**src/rtl/fifo_rd_packer_pkg.sv**
```systemverilog
// Shared types and helpers for the FIFO read-side packer.
// The optional idle auto-flush is enabled by FIFO_RD_PACKER_TIMEOUT_EN.
package fifo_rd_packer_pkg;

  typedef enum logic [1:0] {
    IDLE,
    FILL,
    FULL
  } state_t;

  function automatic int clog2(input int v);
    int r;
    r = 0;
    while ((1 << r) < v) r++;
    return r;
  endfunction

endpackage

```
**src/rtl/fifo_rd_packer.sv**
```systemverilog
// Pops FIFO words and packs PACK of them into one valid/ready output beat.
// Define FIFO_RD_PACKER_TIMEOUT_EN to auto-flush a partial word after TIMEOUT idle cycles.
module fifo_rd_packer
  import fifo_rd_packer_pkg::*;
#(
  parameter int DATASIZE = 8,
  parameter int PACK     = 4,
  parameter int TIMEOUT  = 16,
  localparam int OUT_W   = DATASIZE * PACK
) (
  input  logic                rclk,
  input  logic                rrst,
  input  logic                rempty,
  input  logic [DATASIZE-1:0] rdata,
  output logic                rinc,
  input  logic                flush,
  output logic [OUT_W-1:0]    out_data,
  output logic [PACK-1:0]     out_keep,
  output logic                out_valid,
  input  logic                out_ready,
  output logic                busy
);

  localparam int CW = clog2(PACK + 1);

  if (PACK < 2 || TIMEOUT < 1) begin : g_bad_cfg
    $error("fifo_rd_packer: PACK must be >= 2 and TIMEOUT >= 1");
  end

  logic [OUT_W-1:0] acc_q, acc_d;
  logic [CW-1:0]    cnt_q, cnt_d;
  logic             fp_q, fp_d;
  logic [OUT_W-1:0] od_q;
  logic [PACK-1:0]  ok_q, keep_acc;
  logic             ov_q;

  state_t state;
  logic   fpe;
  logic   xfer;
  logic   to_hit;

  always_comb begin
    state = FILL;
    if (cnt_q == '0)               state = IDLE;
    else if (cnt_q == CW'(PACK))   state = FULL;
  end

  // Pop, transfer and accumulator next-state in one place.
  always_comb begin
    fpe   = fp_q || flush || to_hit;
    xfer  = (state == FULL || (fpe && state != IDLE))
            && (!ov_q || out_ready);
    rinc  = !rempty && (state != FULL || xfer);
    acc_d = acc_q;
    cnt_d = cnt_q;
    if (xfer) begin
      acc_d = '0;
      cnt_d = '0;
      if (rinc) begin
        acc_d[DATASIZE-1:0] = rdata;
        cnt_d               = CW'(1);
      end
    end else if (rinc) begin
      for (int k = 0; k < PACK; k++)
        if (cnt_q == CW'(k))
          acc_d[k*DATASIZE +: DATASIZE] = rdata;
      cnt_d = cnt_q + CW'(1);
    end
  end

  always_comb begin
    fp_d = fp_q;
    if (xfer)
      fp_d = 1'b0;
    else if (fpe)
      fp_d = !(state == IDLE && !rinc);
  end

  always_comb begin
    keep_acc = '0;
    for (int k = 0; k < PACK; k++)
      keep_acc[k] = (CW'(k) < cnt_q);
  end

`ifdef FIFO_RD_PACKER_TIMEOUT_EN
  localparam int TW = clog2(TIMEOUT + 1);

  logic [TW-1:0] idle_q, idle_d;

  assign to_hit = (idle_q == TW'(TIMEOUT));

  always_comb begin
    idle_d = idle_q;
    if (rinc || xfer || state != FILL)
      idle_d = '0;
    else if (!to_hit)
      idle_d = idle_q + TW'(1);
  end

  always_ff @(posedge rclk or negedge rrst) begin
    if (!rrst) idle_q <= '0;
    else       idle_q <= idle_d;
  end
`else
  assign to_hit = 1'b0;
`endif

  always_ff @(posedge rclk or negedge rrst) begin
    if (!rrst) begin
      acc_q <= '0;
      cnt_q <= '0;
      fp_q  <= 1'b0;
    end else begin
      acc_q <= acc_d;
      cnt_q <= cnt_d;
      fp_q  <= fp_d;
    end
  end

  always_ff @(posedge rclk or negedge rrst) begin
    if (!rrst) begin
      od_q <= '0;
      ok_q <= '0;
      ov_q <= 1'b0;
    end else if (xfer) begin
      od_q <= acc_q;
      ok_q <= keep_acc;
      ov_q <= 1'b1;
    end else if (out_ready) begin
      ov_q <= 1'b0;
    end
  end

  assign out_data  = od_q;
  assign out_keep  = ok_q;
  assign out_valid = ov_q;
  assign busy      = (cnt_q != '0) || ov_q || fp_q;

  a_cnt_range: assert property (
    @(posedge rclk) disable iff (!rrst) cnt_q <= CW'(PACK)
  );

endmodule

```
**config.mk**
```make
export PLATFORM = asap7
export DESIGN_NAME = fifo_rd_packer
export DESIGN_NICKNAME = d
export VERILOG_FILES = /design/src/rtl/fifo_rd_packer_pkg.sv /design/src/rtl/fifo_rd_packer.sv
export SDC_FILE = /design/constraint.sdc
export NUM_CORES = 1
export LEC_CHECK = 0
export ABC_CLOCK_PERIOD_IN_PS = 380
export BUFFER_PORTS_ARGS = -buffer_cell BUFx4_ASAP7_75t_R
export CORE_MARGIN = 2
export CORE_UTILIZATION = 30
export CORNER = WC
export CTS_CLUSTER_DIAMETER = 8
export DETAILED_ROUTE_END_ITERATION = 8
export MAX_ROUTING_LAYER = M5
export PLACE_DENSITY = 0.6
export SYNTH_ARGS = -nofsm -noshare
export SYNTH_HDL_FRONTEND = slang
export SYNTH_SLANG_ARGS = --single-unit
export TNS_END_PERCENT = 1
```
**constraint.sdc**
```tcl
# times in ps, capacitances in fF
create_clock -name rclk -period 380 [get_ports rclk]
set_clock_uncertainty 10 [all_clocks]
set_input_delay 38 -clock rclk [delete_from_list [all_inputs] [get_ports rclk]]
set_output_delay 38 -clock rclk [all_outputs]
set_load 2 [all_outputs]
```
# Yosys cells after proc, flatten, opt, wreduce, memory -nomap -nowiden
# Index checks and enable logic that the tools add are counted.
# Widths: inputs -> output; s select.
# totals
reg_bits,73
# op_classes
add_sub_neg,1
magnitude_cmp,4
n_eq_ne,6
muxes,16
reduce_logical,29
# ops
op,count
$mux 32,2
$mux 8,5
$reduce_bool 2->1,8
$reduce_and 2->1,4
$eq 3x2->1 const B,2
$logic_or 1x1->1,6
$lt 1x3->1 const A,2
$lt 2x3->1 const A,2
$mux 3,2
$mux 1,5
$logic_and 1x1->1,4
$logic_not 1->1,4
$mux 2,2
$add 3x1->3 const B,1
$eq 3x1->1 const B,1
$eq 3x3->1 const B,1
$logic_not 3->1,1
$reduce_bool 3->1,1
$eq 2x2->1 const B,1
$logic_not 2->1,1
$ne 2x2->1 const B,1

# Longest topological paths before layout
# depth
depth_word,14
ltp_mapped,8

# Worst setup path before layout
# No wires, ideal clock.
# synth_timing
path_kind,register to register
startpoint,register cnt_q[2]
endpoint,register acc_q[16]
setup_time_ps,33.0
arrival_time_ps,361.9
required_time_ps,337.0
setup_slack_ps,-24.9
stages_incl_launch_ff,8
synth_period_minus_slack_ps,404.9
path_cell_list,DFFASRHQNx1 > INVx1 > OR4x1 > BUFx3 > BUFx4f > NAND2x1 > OA211x2 > BUFx3
# synth_via
elab_chain_cells,11
# synth_lines
item,line_no,text
"start, declared",fifo_rd_packer.sv:31,"logic [CW-1:0] cnt_q, cnt_d;"
"start signal, assigned",fifo_rd_packer.sv:115,cnt_q <= cnt_d;
$eq 3x3->1,fifo_rd_packer.sv:45,else if (cnt_q == CW'(PACK)) state = FULL;
$mux 2,fifo_rd_packer.sv:45,
$mux 2,fifo_rd_packer.sv:44,if (cnt_q == '0) state = IDLE;
$reduce_bool 2->1,fifo_rd_packer.sv:51,xfer = (state == FULL || (fpe && state != IDLE))
$logic_and 1x1->1,fifo_rd_packer.sv:51,
$logic_or 1x1->1,fifo_rd_packer.sv:51,
$logic_and 1x1->1,fifo_rd_packer.sv:52,&& (!ov_q || out_ready);
$logic_or 1x1->1,fifo_rd_packer.sv:53,rinc = !rempty && (state != FULL || xfer);
$logic_and 1x1->1,fifo_rd_packer.sv:53,
$reduce_bool 2->1 (no source line),-,
$reduce_and 2->1 (no source line),-,
"end signal, assigned",fifo_rd_packer.sv:110,acc_q <= '0;
"end signal, assigned",fifo_rd_packer.sv:114,acc_q <= acc_d;
"end, declared",fifo_rd_packer.sv:30,"logic [OUT_W-1:0] acc_q, acc_d;"
# Parallel ways exist; a longest one is shown, timed or not.
# A chain may end at the register's enable or synchronous reset.

# Worst setup path after layout
# layout_timing
startpoint,register cnt_q[2]
endpoint,output busy
# layout_via
elab_chain_cells,3
# layout_lines
item,line_no,text
$reduce_bool 3->1,fifo_rd_packer.sv:137,assign busy = (cnt_q != '0) || ov_q || fp_q;
$logic_or 1x1->1 (2 in series),fifo_rd_packer.sv:137,
"end, declared",fifo_rd_packer.sv:21,output logic busy
# Every way passes these cells.

==> flow_summary.json <==
{
  "slew-limit-headroom": 0.644,
  "setup_ws_ps": -52.1,
  "wl_per_cell_um": 1.87,
  "slew_violations": 0,
  "crit_path_end_kind": "primary output",
  "place_area_um2": 59.6,
  "cp_slowest_cell": "DFFASRHQNx1",
  "clock_latency_ps": 94,
  "synth_cells": 336,
  "post-route-min-period_ps": 432,
  "die_w_um": 17.1,
  "grt_use_total": 0.0578,
  "viasPerCell": 5.98,
  "setup_tns_ps": -381,
  "ys_ff_latch": 73,
  "cts.reportedPaths.clkPinSlew_ps": 38,
  "max_stage_delay_ps": 100,
  "worst_pin_slew_ps": 114,
  "crit_fanout": 3,
  "dr.first_iter.drc_count": 114,
  "hold_start": "rdata[2]",
  "critPathLaunchType": "flop",
  "cts_tree": "done",
  "die_area_um2": 294,
  "r2r_start": "cnt_q[0]",
  "drv_cap": 0,
  "numCtsBuffers": 9,
  "io_buffers": 51,
  "fmax_mhz": 2310,
  "synth_area_per_cell_um2": 0.154,
  "ant_nets": 0,
  "clock_sinks": 73,
  "n_antenna_cell": 0,
  "p_total_mw": 1.02,
  "hpwl_um": 752,
  "rows": 48,
  "io_pins": 52,
  "crit_chain": "BUFx3, AND3x1, BUFx3, AND3x1, INVx1, BUFx6f",
  "grt_setup_unrepaired": "yes",
  "core_um2": 169,
  "clk_path_buf_depth": 2,
  "ys_types": 27,
  "violations": "setup timing",
  "reg2reg_depth": 6,
  "grt_max_degree": 44,
  "layout.nets": 469,
  "globalRoute.totalOverflow": 0,
  "peakVddDrop_v": 0.00332,
  "cts_root_buffer": "BUFx4",
  "crit_required_ps": 332,
  "worstPathArrival_ps": 384,
  "power_density_nw_per_um2": 16200,
  "drc": 0,
  "path_class": "flop to primary output",
  "drive_gt1_frac": 0.341,
  "cts_max_level": 3,
  "setup_violations": 54,
  "first_pass_iters": 3,
  "hold_depth": 3,
  "r2r_end": "acc_q[9]",
  "wl_m2_um": 405,
  "yosys_warnings": 1,
  "final_util": 0.373,
  "status": "finished, violations left",
  "whs_ps": 10.6,
  "min_to": "acc_q[2]",
  "die_h_um": 17.1,
  "grt_pass1_wl_um": 1680,
  "hold_path_class": "primary input to flop",
  "wirelength_um": 1040,
  "syn_area_um2": 51.8,
  "routed-wl-m4_um": 100,
  "initial_utilization": 0.306,
  "hold_viol": 0,
  "nFillCells": 832,
  "first_global_vias": 3135,
  "r2r_setup_slack_ps": -13,
  "synth_seq_area_share": 0.534,
  "gp_congestion": 0.612,
  "final.period_utilization": 1.14,
  "dr_total_vias": 3332,
  "leakage_nw": 565,
  "design_area_um2": 63.2,
  "routed-wl-m3_um": 510,
  "areaGrowthSynthToFinish_pct": 22.0
}
registers in the layout, indices dropped and copies added (netlist names):
register   flops
acc_q         32
cnt_q          3
fp_q           1
out_data      32
out_keep       4
out_valid      1
timing repair:
action                                  4_1_cts  5_1_grt
setup buffers                                 4        0
endpoints found under the setup margin       64       72
pin swaps                                     2       10
hold buffers                                 14        0
endpoints found under the hold margin        79        0
routing by layer:
layer	global-route usage	share of wire	up-vias
M1	-	-	1240
M2	0.100	0.39	1882
M3	0.0859	0.49	176
M4	0.0209	0.096	34
M5	0.00985	0.023	0
M6	-	0	0
M7	-	0	-
synth_stat cells, drive strengths merged:
| cell type | instances | share of area |
|---|---|---|
| DFFASRHQN | 73 | 0.53 |
| BUF | 56 | 0.11 |
| INV | 50 | 0.042 |
| AND3 | 30 | 0.051 |
| NAND2 | 29 | 0.051 |
| AOI21 | 26 | 0.059 |
| OA211 | 25 | 0.056 |
| OA21 | 12 | 0.024 |
| AO21 | 11 | 0.019 |
| AO32 | 8 | 0.018 |
| OR2 | 3 | 0.0051 |
| NOR2 | 2 | 0.0034 |
| OR3 | 2 | 0.0034 |
| AND2 | 1 | 0.0017 |
| AOI211 | 1 | 0.0034 |
| AOI22 | 1 | 0.0028 |
| NAND3 | 1 | 0.0031 |
| OA31 | 1 | 0.0042 |
| OA33 | 1 | 0.0028 |
| OAI21 | 1 | 0.0023 |
| OR4 | 1 | 0.0020 |
| TIEHI | 1 | 0.00084 |
worst max-delay path by stage:
| stage | start | end | slack [ps] | cells past startpoint |
|---|---|---|---|---|
| 2_1_floorplan | cnt_q[1] | acc_q[30] | -22 | 8 |
| 3_3_place_gp | cnt_q[1] | acc_q[29] | -9 | 5 |
| 3_5_place_dp | cnt_q[0] | acc_q[30] | -17 | 5 |
| 4_1_cts | cnt_q[2] | busy | -50 | 6 |
| 5_1_grt | cnt_q[2] | busy | -69 | 6 |
| 6_report | cnt_q[2] | busy | -52 | 6 |
stage by stage:
stage | std cells | setup WS, ps
detailed placement | 523 | -16.9
global placement | 523 | -8.76
CTS | 557 | -50.1
finish | 557 | -52.1
global route | 557 | -68.9
floorplan | 408 | -22.1
logic make-up (layout without fill, tap and decap cells):
family / Yosys count / in the layout / synth area share
buf+inv: 106 / 159 / 0.153
compound gates: 87 / 87 / 0.191
flops: 73 / 73 / 0.534
simple gates: 69 / 69 / 0.121
other cells: 1 / 73 / 0.000845
cell type report:
class                      instances  area [um2]  area share
clock buffer                      11        1.33      0.0210
sequential                        73        27.7       0.438
clock inverter                     5       0.437     0.00692
tap                               96        2.80      0.0443
inverter                          50        2.20      0.0348
multi-input combinational        156        16.3       0.258
timing repair buffer              93        9.23       0.146
tie                               73        3.19      0.0505
worst max-delay path: cells and delay by family (launching register included):
kind / cells / cell delay (ps)
and+or+nand+nor: 2 / 77
buffers and inverters: 4 / 113
DFF: 1 / 100
report_power, final:
part | switching (mW) | internal (mW)
logic | 0.254 | 0.287
registers | 0.0554 | 0.305
clock network | 0.0651 | 0.0559
cells in the final DEF (no fill, tap or decap):
| cell | n |
|---|---|
| AND2x2 | 1 |
| AND3x1 | 30 |
| AO21x1 | 11 |
| AO32x1 | 8 |
| AOI211x1 | 1 |
| AOI21x1 | 26 |
| AOI22x1 | 1 |
| BUFx10 | 2 |
| BUFx2 | 23 |
| BUFx3 | 8 |
| BUFx4 | 59 |
| BUFx6f | 12 |
| DFFASRHQNx1 | 73 |
| INVx1 | 49 |
| INVx2 | 1 |
| INVx3 | 2 |
| INVx4 | 2 |
| INVx6 | 1 |
| NAND2x1 | 25 |
| NAND2x2 | 4 |
| NAND3x1 | 1 |
| NOR2x1 | 2 |
| OA211x2 | 25 |
| OA21x2 | 12 |
| OA31x2 | 1 |
| OA33x2 | 1 |
| OAI21x1 | 1 |
| OR2x2 | 2 |
| OR2x6 | 1 |
| OR3x1 | 2 |
| OR4x1 | 1 |
| TIEHIx1 | 73 |
No activity file was read; power rests on OpenSTA's default activity.
